$ cat src/rtl/matrix_buffer.sv
// Double-buffered ROWS x COLS matrix store: row-major streaming load into a shadow
// array with optional transpose, atomic commit to the active array, handshaked readout.
module matrix_buffer #(
  parameter int ROWS = 3,
  parameter int COLS = 3,
  parameter int W    = 3,
  parameter logic [ROWS*COLS*W-1:0] INIT =
    {3'd3, 3'd2, 3'd1, 3'd1, 3'd2, 3'd3, 3'd3, 3'd2, 3'd1}
) (
  input  logic                     clk,
  input  logic                     rst,
  input  logic                     load_start,
  input  logic                     transpose,
  input  logic                     abort,
  input  logic                     in_valid,
  input  logic [W-1:0]             in_data,
  output logic                     in_ready,
  output logic                     load_done,
  output logic [ROWS*COLS*W-1:0]   mat_out,
  input  logic                     rd_start,
  output logic                     out_valid,
  output logic [W-1:0]             out_data,
  output logic                     out_last,
  input  logic                     out_ready,
  output logic                     busy
);

  localparam int N  = ROWS * COLS;
  localparam int IW = (N > 1) ? $clog2(N) : 1;
  localparam logic [IW-1:0] IDX_LAST = IW'(N - 1);
  localparam logic [IW-1:0] COL_LAST = IW'(COLS - 1);

  typedef enum logic [1:0] {IDLE, LOAD, READ} state_t;

  state_t        state;
  logic [W-1:0]  active     [N];
  logic [W-1:0]  shadow     [N];
  logic [W-1:0]  shadow_nxt [N];
  logic [IW-1:0] idx, row, col, dest, idx_inc;
  logic          xpose;
  logic          accept;

  assign in_ready = (state == LOAD);
  assign accept   = in_ready && in_valid && !abort;
  assign idx_inc  = idx + 1'b1;

  // Transposed writes land at column-major position; only reachable when square.
  assign dest = xpose ? IW'(int'(col) * COLS + int'(row)) : idx;

  // NOTE: every variable driven here gets a default first so no latch is inferred.
  always_comb begin
    shadow_nxt = shadow;
    if (accept) shadow_nxt[dest] = in_data;
  end

  for (genvar k = 0; k < N; k++) begin : g_flat
    assign mat_out[k*W +: W] = active[k];
  end

  // NOTE: sequential state uses non-blocking assignments so all registers update together.
  always_ff @(posedge clk or posedge rst) begin
    if (rst) begin
      state     <= IDLE;
      idx       <= '0;
      row       <= '0;
      col       <= '0;
      xpose     <= 1'b0;
      busy      <= 1'b0;
      load_done <= 1'b0;
      out_valid <= 1'b0;
      out_last  <= 1'b0;
      out_data  <= '0;
      // NOTE: the arrays are reset because mat_out must show the INIT image out of reset.
      for (int k = 0; k < N; k++) begin
        active[k] <= INIT[k*W +: W];
        shadow[k] <= INIT[k*W +: W];
      end
    end else begin
      load_done <= 1'b0;
      case (state)
        IDLE: begin
          if (load_start) begin
            state <= LOAD;
            busy  <= 1'b1;
            idx   <= '0;
            row   <= '0;
            col   <= '0;
            xpose <= transpose && (ROWS == COLS);
          end else if (rd_start) begin
            state     <= READ;
            busy      <= 1'b1;
            idx       <= '0;
            out_valid <= 1'b1;
            out_data  <= active[0];
            out_last  <= (N == 1);
          end
        end
        LOAD: begin
          if (abort) begin
            state <= IDLE;
            busy  <= 1'b0;
          end else if (accept) begin
            shadow <= shadow_nxt;
            if (idx == IDX_LAST) begin
              active    <= shadow_nxt;
              load_done <= 1'b1;
              state     <= IDLE;
              busy      <= 1'b0;
            end else begin
              idx <= idx_inc;
              if (col == COL_LAST) begin
                col <= '0;
                row <= row + 1'b1;
              end else begin
                col <= col + 1'b1;
              end
            end
          end
        end
        READ: begin
          if (abort) begin
            state     <= IDLE;
            busy      <= 1'b0;
            out_valid <= 1'b0;
            out_last  <= 1'b0;
          end else if (out_ready) begin
            if (idx == IDX_LAST) begin
              state     <= IDLE;
              busy      <= 1'b0;
              out_valid <= 1'b0;
              out_last  <= 1'b0;
            end else begin
              idx      <= idx_inc;
              out_data <= active[idx_inc];
              out_last <= (idx_inc == IDX_LAST);
            end
          end
        end
        default: begin
          state <= IDLE;
          busy  <= 1'b0;
        end
      endcase
    end
  end

endmodule

$ cat config.mk
export PLATFORM = ihp-sg13g2
export DESIGN_NAME = matrix_buffer
export DESIGN_NICKNAME = d
export VERILOG_FILES = /design/src/rtl/matrix_buffer.sv
export SDC_FILE = /design/constraint.sdc
export NUM_CORES = 1
export LEC_CHECK = 0
export BUFFER_PORTS_ARGS = -buffer_cell sg13g2_buf_2
export CORE_ASPECT_RATIO = 0.6
export CORE_MARGIN = 20
export CORE_UTILIZATION = 34
export DETAILED_ROUTE_END_ITERATION = 7
export GPL_ROUTABILITY_DRIVEN = 1
export HOLD_SLACK_MARGIN = 0.08
export PLACE_DENSITY = 0.5
export SETUP_SLACK_MARGIN = 0.5
export SLEW_MARGIN = 20
export SYNTH_ARGS = -nofsm -noshare
export SYNTH_HDL_FRONTEND = slang
export SYNTH_SLANG_ARGS = --single-unit
$ cat constraint.sdc
create_clock -name clk -period 2.2 [get_ports clk]
set_input_delay 0.22 -clock clk [delete_from_list [all_inputs] [get_ports clk]]
set_output_delay 0.22 -clock clk [all_outputs]
set_load 0.02 [all_outputs]
==> results of run 1 <==
==> synth_stat cells (9+ instances only) <==
library cell / instances
dfrbpq_1: 76
mux2_1: 50
a21oi_1: 47
inv_1: 40
nand2_1: 37
o21ai_1: 33
buf_1: 24
nand2b_1: 21
nor2_1: 20
a22oi_1: 18
nor3_1: 16
and2_1: 14
nand3_1: 11
a21o_1: 9
a221oi_1: 9
nor2b_1: 9
==> repair_timing <==
action / CTS / global route
setup buffers: 11 / 15
pin swaps: 6 / 8
gates resized for setup: 0 / 25
setup endpoints to repair: 31 / 57
==> report_power, final <==
group / internal (mW) / switching [mW]
combinational: 0.765 / 1.11
sequential: 2.40 / 0.201
clock: 1.09 / 0.467
total: 4.26 / 1.77
==> cell type report <==
cell class | count | area, µm² | share of cell area, %
clock buffers | 17 | 749 | 7.89
clock inverters | 4 | 21.8 | 0.229
inverters | 40 | 220 | 2.31
multi-input cells | 334 | 3760 | 39.6
flip-flops and latches | 76 | 3730 | 39.3
repair buffers | 119 | 1020 | 10.7
==> metrics by stage <==
stage	total power [mW]	setup WS [ns]	instances	hold WS, ns
after floorplan	3.82	0.614	482	0.263
after global placement	4.33	0.420	543	0.283
after detailed placement	4.33	0.338	543	0.286
after CTS	5.94	0.501	575	0.119
after global routing	6.33	0.484	590	0.0837
final	6.03	0.566	590	0.119
==> worst max-delay path by stage <==
stage	from	end	slack (ns)	depth (start not counted)
floorplan	row[2]	shadow[19]	0.61	9
detailed placement	row[2]	mat_out[18]	0.34	7
CTS	col[0]	mat_out[11]	0.50	9
global placement	col[1]	mat_out[18]	0.42	8
finish	col[1]	mat_out[18]	0.57	10
global route	row[0]	mat_out[13]	0.48	11
==> worst max-delay path, cell delays in order, from the launching register on <==
cell	delay (ns)
dfrbpq_2	0.21
buf_8	0.09
nand2b_1	0.09
mux2_2	0.14
xnor2_1	0.14
xor2_1	0.16
buf_2	0.13
a221oi_1	0.14
buf_2	0.14
mux2_1	0.17
mux2_1	0.11
==> state kept, by name, summed over array words and instances (netlist names) <==
register and cells:
busy 1, col 4, idx 4, load_done 1
mat_out 27, out_data 3, out_last 1, out_valid 1
row 4, shadow 27, state 2, xpose 1
==> cells in the final DEF (no fill, tap or decap), types with 2 or more instances in the layout <==
master / instances
buf_16: 16
buf_8: 2
nand2_1: 36
buf_4: 5
buf_1: 58
nand4_1: 5
a21oi_2: 5
nand2b_1: 18
nor3_1: 14
nor4_1: 3
or2_1: 3
dfrbpq_1: 72
buf_2: 55
inv_1: 43
nand3b_1: 2
or3_1: 2
and3_1: 3
o21ai_1: 33
a221oi_1: 9
xnor2_1: 8
mux2_1: 50
a21o_1: 7
a21oi_1: 43
nand2b_2: 3
dfrbpq_2: 4
xor2_1: 5
mux4_1: 2
a21o_2: 2
nor3_2: 3
a22oi_1: 18
nor2_1: 20
nand2_2: 2
and2_1: 14
nand3_1: 11
nor2b_1: 8
==> kinds of logic (layout without fill, tap and decap cells) <==
family | Yosys count | count (layout) | share of synthesized area [%]
mux | 53 | 53 | 12.6
xor+xnor | 13 | 13 | 2.37
simple gates | 151 | 151 | 16.7
compound gates | 117 | 117 | 14.8
flops | 76 | 76 | 46.8
buf+inv | 72 | 180 | 6.79
==> metal layers <==
metal | routed length (µm) | global-route usage (%) | up-vias
Metal1 | - | - | 1945
Metal2 | 8040 | 13.0 | 1748
Metal3 | 9650 | 12.6 | 72
Metal4 | 344 | 0.0793 | 2
Metal5 | 25 | 0 | -
==> impl_results.md, run 1 <==
- Synth area leaders: dfrbpq_1, mux2_1, a21oi_1
- RSZ-0062 raised after global routing: true
- Row count: 30
- Initial antenna violation count: 0
- Ys Warns: 1
- Total gr overflow: 0
- Final setup violation count: 0
- Initial Utilization: 35.6%
- Flop-to-flop setup slack: 0.57 ns
- Crit-path max FO: 6
- Fin crit period: between 1.5 and 2 ns
- Syn Inst Count: 482
- Vias in the first global route: 3,971
- Chip width: 238 µm
- Synth top area share: 46.8%
- CTS tree: built
- Peak Freq: 0.612 GHz
- Tapcell Cnt: 0
- CTS clk-pin slew, worst paths: approximately 0.030 ns
- Core area: roughly 22,000 µm²
- Clock Skews: 0.00833 ns
- Estimated wirelength of the detail-placed design: 14,000 µm
- Relative slew slack: about nine tenths
- #FFs+latches synth: 76
- Drt drc: 0
- Arrival time worst endpoint: 1.81 ns
- Clk buf depth: 2
- CTS sink cnt: 76
- Register area share after synthesis: between 40% and 50%
- Period utilization: 74.3%
- CP Capture Type: flip-flop
- Fill cells: between 1,000 and 1,500
- Initial DRC count: ~170
- Failing checks: max-fanout violations
- Pwr Density: 635 nW/µm²
- ANT nets after route: 0
- Top FF cell, synth: dfrbpq_1
- Largest net degree at the start of global routing: 17
- IO Count: 46
- Outcome: finished, violations left
- Lkg Pwr: ~860 nW
- DR WL/cell: 30.6 µm
- Share of cells above drive strength 1: between 10% and 20%
- GRT Overall Usage: approximately 6.4%
- R2R cell count: 10
- Max-slew violation count: 0
- Num CTS Buffers: 17
- Clock latency on the worst-skew pair: 0.30 ns
- Diode count: 0
- DIE AREA: 37,700 µm²
- CP required: 2.38 ns
- Nets@finish: roughly 600
- CP Launch Type: flip-flop
- Clk root buf: buf_8
- First-pass GRT wire length: around 27,000 µm
- Reg-to-Reg End: mat_out[18]
- Area of the mapped netlist: approximately 8000 µm²
- Max-fanout violation count: 1
- WL final: 18,100 µm
- Post-Syn Area per Cell: ~17 µm²
- Net Count, Synth: 493
- H-tree levels: 4
- DIE HEIGHT: 159 µm
- Post-Route Utilization: between 40% and 50%
- Setup_tns: 0 ns
- Final instance area: 9500 µm²
- WHS Path Cells: 2
- Max VDD drop: between 9 and 10 mV
- Crit path kind: reg2reg
- Slew @ Worst Pin: around 0.28 ns
- Final Hold Viols: 0
- Vias/cell: 6.38
- Max_cap viols: 0
- Worst Hold Endpoint: xpose
- Area grow syn2layout: 19.3%
- Number of port buffers: 45
- First drt pass iteration count: 4
- Placed cell areas: 8400 µm²
- Min-Delay Path Class: in2reg
- Netlist cell types: 35
- Cell taking the most area after synthesis: dfrbpq_1
- Vias: 3,767
- Min-delay src: transpose
- Hold-fix buffers, CTS: 0
- GP Congestion: between 0.4 and 0.5
- RR Startpoint: col[1]
Note: power is estimated with default switching activity, not from simulation.
==> run 2, diff against run 1 <==
Clock period 2.2 ns to 1.7 ns, I/O delays scaled along.
==> run 2 against run 1 <==
  * The flow still finishes with violations (max-fanout violations)
  * Core utilization increased by 4.4 points
  * Count of clock-buffer cells in the layout increased by 11
  * Global-route usage increased by 0.46 points
  * Worst setup slack got worse by 0.46 ns
  * Hold slack got worse by 0.015 ns
  * Sequential cell count unchanged
  * Register-to-register slack got worse by 0.46 ns
  * Sequential power increased by 29%
  * Total power increased by 43%
  * Non-clock buffer count increased by 60
  * First-iteration DRC count increased by 13%
  * Combinational power increased by 68%
  * Critical path type unchanged
  * Critical endpoint is now mat_out[23]
  * Highest routed layer unchanged
==> impl_results.md, run 2 (synthesized netlist as in run 1, its figures left out) <==
- Lkg Pwr: 808 nW
- Arrival time worst endpoint: 1.77 ns
- GR Metal3 Demand/Resource: 13.8%
- Number of port buffers: 45
- Fin crit period: 1.59 ns
- Share of cells above drive strength 1: 26.8%
- Largest net degree at the start of global routing: 17
- CP required: 1.88 ns
- Vias/cell: 6.21
- CP Launch Type: flip-flop
- H-tree levels: 4
- Crit-path max FO: 6
- ANT nets after route: 0
- Clk buf depth: 2
- GRT Overall Usage: under 10%
- CTS sink cnt: 76
- Tapcell Cnt: 0
- Relative slew slack: 87.6%
- Leading cell types in the layout, fill and taps excluded: buf_1, buf_2, dfrbpq_1
- Flop-to-flop setup slack: ~0.11 ns
- Post-Route Utilization: a little under half
- Drt drc: 0
- GRT Metal4 Usage: 0%
- Placed Cells: 560
- Chip width: 238 µm
- Clock Skews: 0.0111 ns
- Non-Filler Instances: 661
- Final setup violation count: 0
- Num CTS Buffers: 17
- Grt Metal2 use: ~14%
- DIE AREA: 37,700 µm²
- Final Hold Viols: 0
- Peak Freq: ~0.63 GHz
- Min-Delay Path Class: in2reg
- IO Count: 46
- Clk root buf: buf_8
- CTS tree: built
- Nets@finish: 659
- Pwr Density: a little over 800 nW/µm²
- Vias in the first global route: 4,317
- Slew @ Worst Pin: 0.310 ns
- PnR worst setup slack: 0.105 ns
- Most common cell after layout, fill and taps aside: buf_1
- Clock latency on the worst-skew pair: 0.30 ns
- Max VDD drop: 9.64 mV
- First-pass GRT wire length: between 20,000 and 30,000 µm
- Period utilization: 93.8%
- GP Congestion: 0.478
- Estimated wirelength of the detail-placed design: 14,800 µm
- Initial DRC count: 195
- CTS clk-pin slew, worst paths: 0.03 ns
- Failing checks: max-fanout violations
- Row count: 30
- Outcome: finished, violations left
- Max-fanout violation count: 1
- Area grow syn2layout: 31.6%
- Pre-CTS setup slack: -0.00697 ns
- Total gr overflow: 0
- Crit path kind: reg2reg
- Diode count: 0
- First drt pass iteration count: 4
- GR peak layer: Metal3
- RSZ-0062 raised after global routing: true
- Vias: 4,102
- WL final: 19,500 µm
- Initial antenna violation count: 0
- Max_cap viols: 0
- CP Capture Type: flip-flop
- Max-slew violation count: 0
- DIE HEIGHT: 159 µm
- DR WL/cell: 29.5 µm
- Initial Utilization: 35.6%
- Core area: 22,400 µm²
run 2: changes by cell type in the layout (fill, tap and decap cells not counted), moves of 5 or more:
| cell | before | now |
|---|---|---|
| buf_8 | 2 | 15 |
| a21oi_1 | 43 | 22 |
| dfrbpq_2 | 4 | 9 |
| buf_2 | 55 | 73 |
| a21oi_2 | 5 | 26 |
| buf_1 | 58 | 94 |
| dfrbpq_1 | 72 | 67 |
run 2: power breakdown:
group | internal, mW | total (mW) | switching, mW
clock network | 1.49 | 2.12 | 0.637
registers | 3.11 | 3.36 | 0.249
logic | 1.45 | 3.14 | 1.69
total | 6.04 | 8.62 | 2.58
run 2: path summary, 6_finish.rpt:
check                      startpoint           to  cells after the start
max                            col[2]  mat_out[23]                     10
min                        load_start       col[2]                      2
max reg2reg                    col[2]  mat_out[23]                     10
min reg2reg                 shadow[7]  mat_out[19]                      2
max in group asynchronous         rst  mat_out[13]                      4
min in group asynchronous         rst    shadow[9]                      2
run 2: critical path, cell delays in order, from the launching register on:
cell      delay [ns]
dfrbpq_2        0.21
nand2b_1        0.10
mux2_2          0.14
xnor2_1         0.14
xnor2_1         0.19
buf_1           0.11
buf_1           0.08
a22oi_1         0.09
buf_2           0.13
mux2_1          0.18
mux2_1          0.12
run 2: metal layers:
layer	routed length, µm	vias to the layer above
Metal2	8440	1937
Metal1	-	2087
Metal4	408	5
Metal3	10600	73
Metal5	56	-
run 2: layout make-up:
cell class / instances / area [µm²]
clock buffers: 28 / 829
flip-flops and latches: 76 / 3740
fillers: 1362 / 11900
inverters: 40 / 234
repair buffers: 179 / 1730
multi-input cells: 334 / 3930
clock inverters: 4 / 21.8
run 2: stage by stage:
stage / power, mW / cell area [µm²] / hold slack, ns / setup TNS, ns
6_report: 8.62 / 10500 / 0.105 / 0
3_5_place_dp: 5.69 / 8570 / 0.292 / -0.0133
4_1_cts: 8.39 / 10200 / 0.0922 / 0
3_3_place_gp: 5.68 / 8570 / 0.284 / 0
5_1_grt: 9.03 / 10500 / 0.109 / 0
2_1_floorplan: 5.01 / 8040 / 0.263 / 0
run 2: timing repair:
action | in CTS | in global routing
endpoints found under the hold margin | 1 | 0
endpoints found under the setup margin | 73 | 74
setup buffers | 50 | 18
hold buffers | 1 | 0
pin swaps | 39 | 40
resized for setup | 74 | 33
==> run 3, diff against run 2 <==
Settings changed: ABC_AREA from default to 1, RECOVER_POWER from default to 25.
Clock period 1.7 ns to 1.9 ns, I/O delays scaled along.
==> run 3 against run 2 <==
  * The run still ends with max-fanout violations unresolved
  * Critical path type unchanged
  * Largest cell class is now sequential cells
  * Sequential share of layout area up 2.9 points
  * Highest routed layer unchanged
  * Non-clock buffer count down 45
  * Via count down 0.68%
  * Register-to-register slack better by 0.15 ns
==> impl_results.md, run 3 <==
- DIE AREA: 36,700 µm²
- Flop-to-flop setup slack: 0.25 ns
- Final setup violation count: 0
- Vias/cell: 5.97
- Ys Warns: 1
- Estimated wirelength of the detail-placed design: 14,000 µm
- Netlist cell types: 27
- Initial DRC count: 207
- Initial antenna violation count: 0
- CP Launch Type: flip-flop
- Clock Skews: approximately 0.0075 ns
- CTS clk-pin slew, worst paths: 0.03 ns
- Non-Filler Instances: 682
- Num CTS Buffers: 17
- Register area share after synthesis: 48.3%
- Number of port buffers: 45
- Total power: 7.24 mW
- Crit-path max FO: 7
- Syn Inst Count: roughly 550
- DR WL/cell: about 27 µm
- Cell taking the most area after synthesis: dfrbpq_1
- Period utilization: 86.6%
- Total gr overflow: 0
- Min-Delay Path Class: in2reg
- Worst Hold Endpoint: out_last
- Synth top area share: 48.3%
- Lkg Pwr: 822 nW
- Clk buf depth: 2
- Vias in the first global route: approximately 4,300
- Row count: 30
- Placed Cells: 618
- Post-Syn Area per Cell: 14.0 µm²
- Failing checks: max-fanout violations
- Slew @ Worst Pin: 0.387 ns
- Synth area leaders: dfrbpq_1, nand2_1, nand3_1
- Net Count, Synth: 560
- Metal3 wire length: 9440 µm
- Peak Freq: 0.608 GHz
- Drt drc: 0
- Max_cap viols: 0
- RR Startpoint: col[1]
- Crit path kind: reg2reg
- Initial Utilization: 35.1%
- Setup_tns: 0 ns
- Chip width: ~230 µm
- Max stage delay on crit path: around 0.21 ns
- Clk root buf: buf_8
- Vias: 4,074
- Pwr Density: between 700 and 800 nW/µm²
- R2R cell count: 14
- Critical path cell sequence: buf_1 -> xnor2_1 -> nand2_2 -> nand2_2 -> nor2b_2 -> nor2_1 -> a22oi_1 -> nand2_1 -> inv_1 -> nand3_1 -> buf_1 -> nand2b_1 -> nand3_1 -> nand2_1
- Area grow syn2layout: 25.5%
- Final Hold Viols: 0
- CTS tree: built
- RSZ-0062 raised after global routing: true
- Metal4 WL: 576 µm
- #FFs+latches synth: 76
- Max VDD drop: 14.6 mV
- CP Capture Type: flip-flop
- Top FF cell, synth: dfrbpq_1
- Leading cell types in the layout, fill and taps excluded: nand2_1, nand3_1, dfrbpq_1
- Largest net degree at the start of global routing: 17
- IO Count: 46
- Area of the mapped netlist: 7710 µm²
- H-tree levels: 4
- Core area: 22,000 µm²
- Nets@finish: 691
- Reg-to-Reg End: mat_out[14]
- GP Congestion: between 0.4 and 0.5
- Fin crit period: 1.65 ns
- Relative slew slack: about 85%
- Most common cell after layout, fill and taps aside: nand2_1
- Synth top cells by count: nand2_1, nand3_1, dfrbpq_1, inv_1, nand2b_1
- DIE HEIGHT: approximately 160 µm
- Clock latency on the worst-skew pair: 0.30 ns
- Outcome: finished, violations left
- WL final: 18,400 µm
- First drt pass iteration count: 4
- Fill cells: 1,371
- GRT Overall Usage: 6.91%
- Min-delay src: abort
- CP required: approximately 2.1 ns
- Share of cells above drive strength 1: 18.5%
- CTS sink cnt: 76
- Top Layer Used: Metal5
- ANT nets after route: 0
- WHS Path Cells: 4
- Wire length on Metal2: 8310 µm
- Count leader, synth: nand2_1
- Arrival time worst endpoint: 1.82 ns
- First-pass GRT wire length: 28,400 µm
- Diode count: 0
- Critical path's slowest cell: dfrbpq_2
- Post-Route Utilization: 44.0%
- Max-fanout violation count: 1
- Tapcell Cnt: 0
- Max-slew violation count: 0
## run 3: cell type report
cell class              count  area [µm²]  area share, %
multi-input cells         391        3500           36.2
inverters                  60         350           3.62
flip-flops and latches     76        3730           38.6
clock inverters             4        21.8          0.225
clock buffers              17         749           7.75
repair buffers            134        1320           13.7
## run 3: per-layer routing
layer   track usage (%)  vias to the layer above
Metal2             14.5                     1854
Metal1                -                     2138
Metal5                0                        -
Metal4            0.172                        5
Metal3             13.0                       77
## run 3: power by group
part / internal (mW) / switching [mW]
Clock: 1.26 / 0.551
Sequential: 2.68 / 0.158
Combinational: 1.15 / 1.44
Total: 5.09 / 2.15
## run 3: how the worst max path moves through the flow
stage          startpoint     endpoint  depth (start not counted)
5_1_grt            col[2]  mat_out[22]                         14
6_report           col[1]  mat_out[14]                         14
3_3_place_gp       col[1]  mat_out[19]                         12
2_1_floorplan      col[1]   shadow[10]                         13
3_5_place_dp       col[1]  mat_out[19]                         12
4_1_cts            col[1]  mat_out[21]                         12
## run 3: metrics by stage
stage | cell area, µm² | setup slack [ns] | hold WS [ns]
2_1_floorplan | 7710 | 0.514 | 0.269
3_3_place_gp | 8230 | 0.232 | 0.282
3_5_place_dp | 8230 | 0.177 | 0.283
4_1_cts | 9460 | 0.330 | 0.141
5_1_grt | 9670 | 0.156 | 0.180
6_report | 9670 | 0.255 | 0.180
## run 3: critical path: cells and delay by family, from the launching register on
kind,cells,cell delay (ns)
simple gates,9,0.71
flops,1,0.21
buf+inv,3,0.32
compound gates,1,0.16
xor+xnor,1,0.11
## run 3: repair_timing
item / 4_1_cts / 5_1_grt
setup endpoints to repair: 67 / 64
hold buffers: 1 / 0
endpoints found under the hold margin: 1 / 0
setup buffers: 29 / 13
gates resized for setup: 33 / 21
pin swaps: 28 / 22
## run 3: cell families (layout without fill, tap and decap cells)
logic type / count (synthesis) / count (layout) / share of synthesized area [%]
DFF: 76 / 76 / 48.3
AOI/OAI and AO/OA: 51 / 51 / 6.42
xor gates and xnor gates: 8 / 8 / 1.51
buffers and inverters: 82 / 215 / 7.20
and+or+nand+nor: 332 / 332 / 36.6
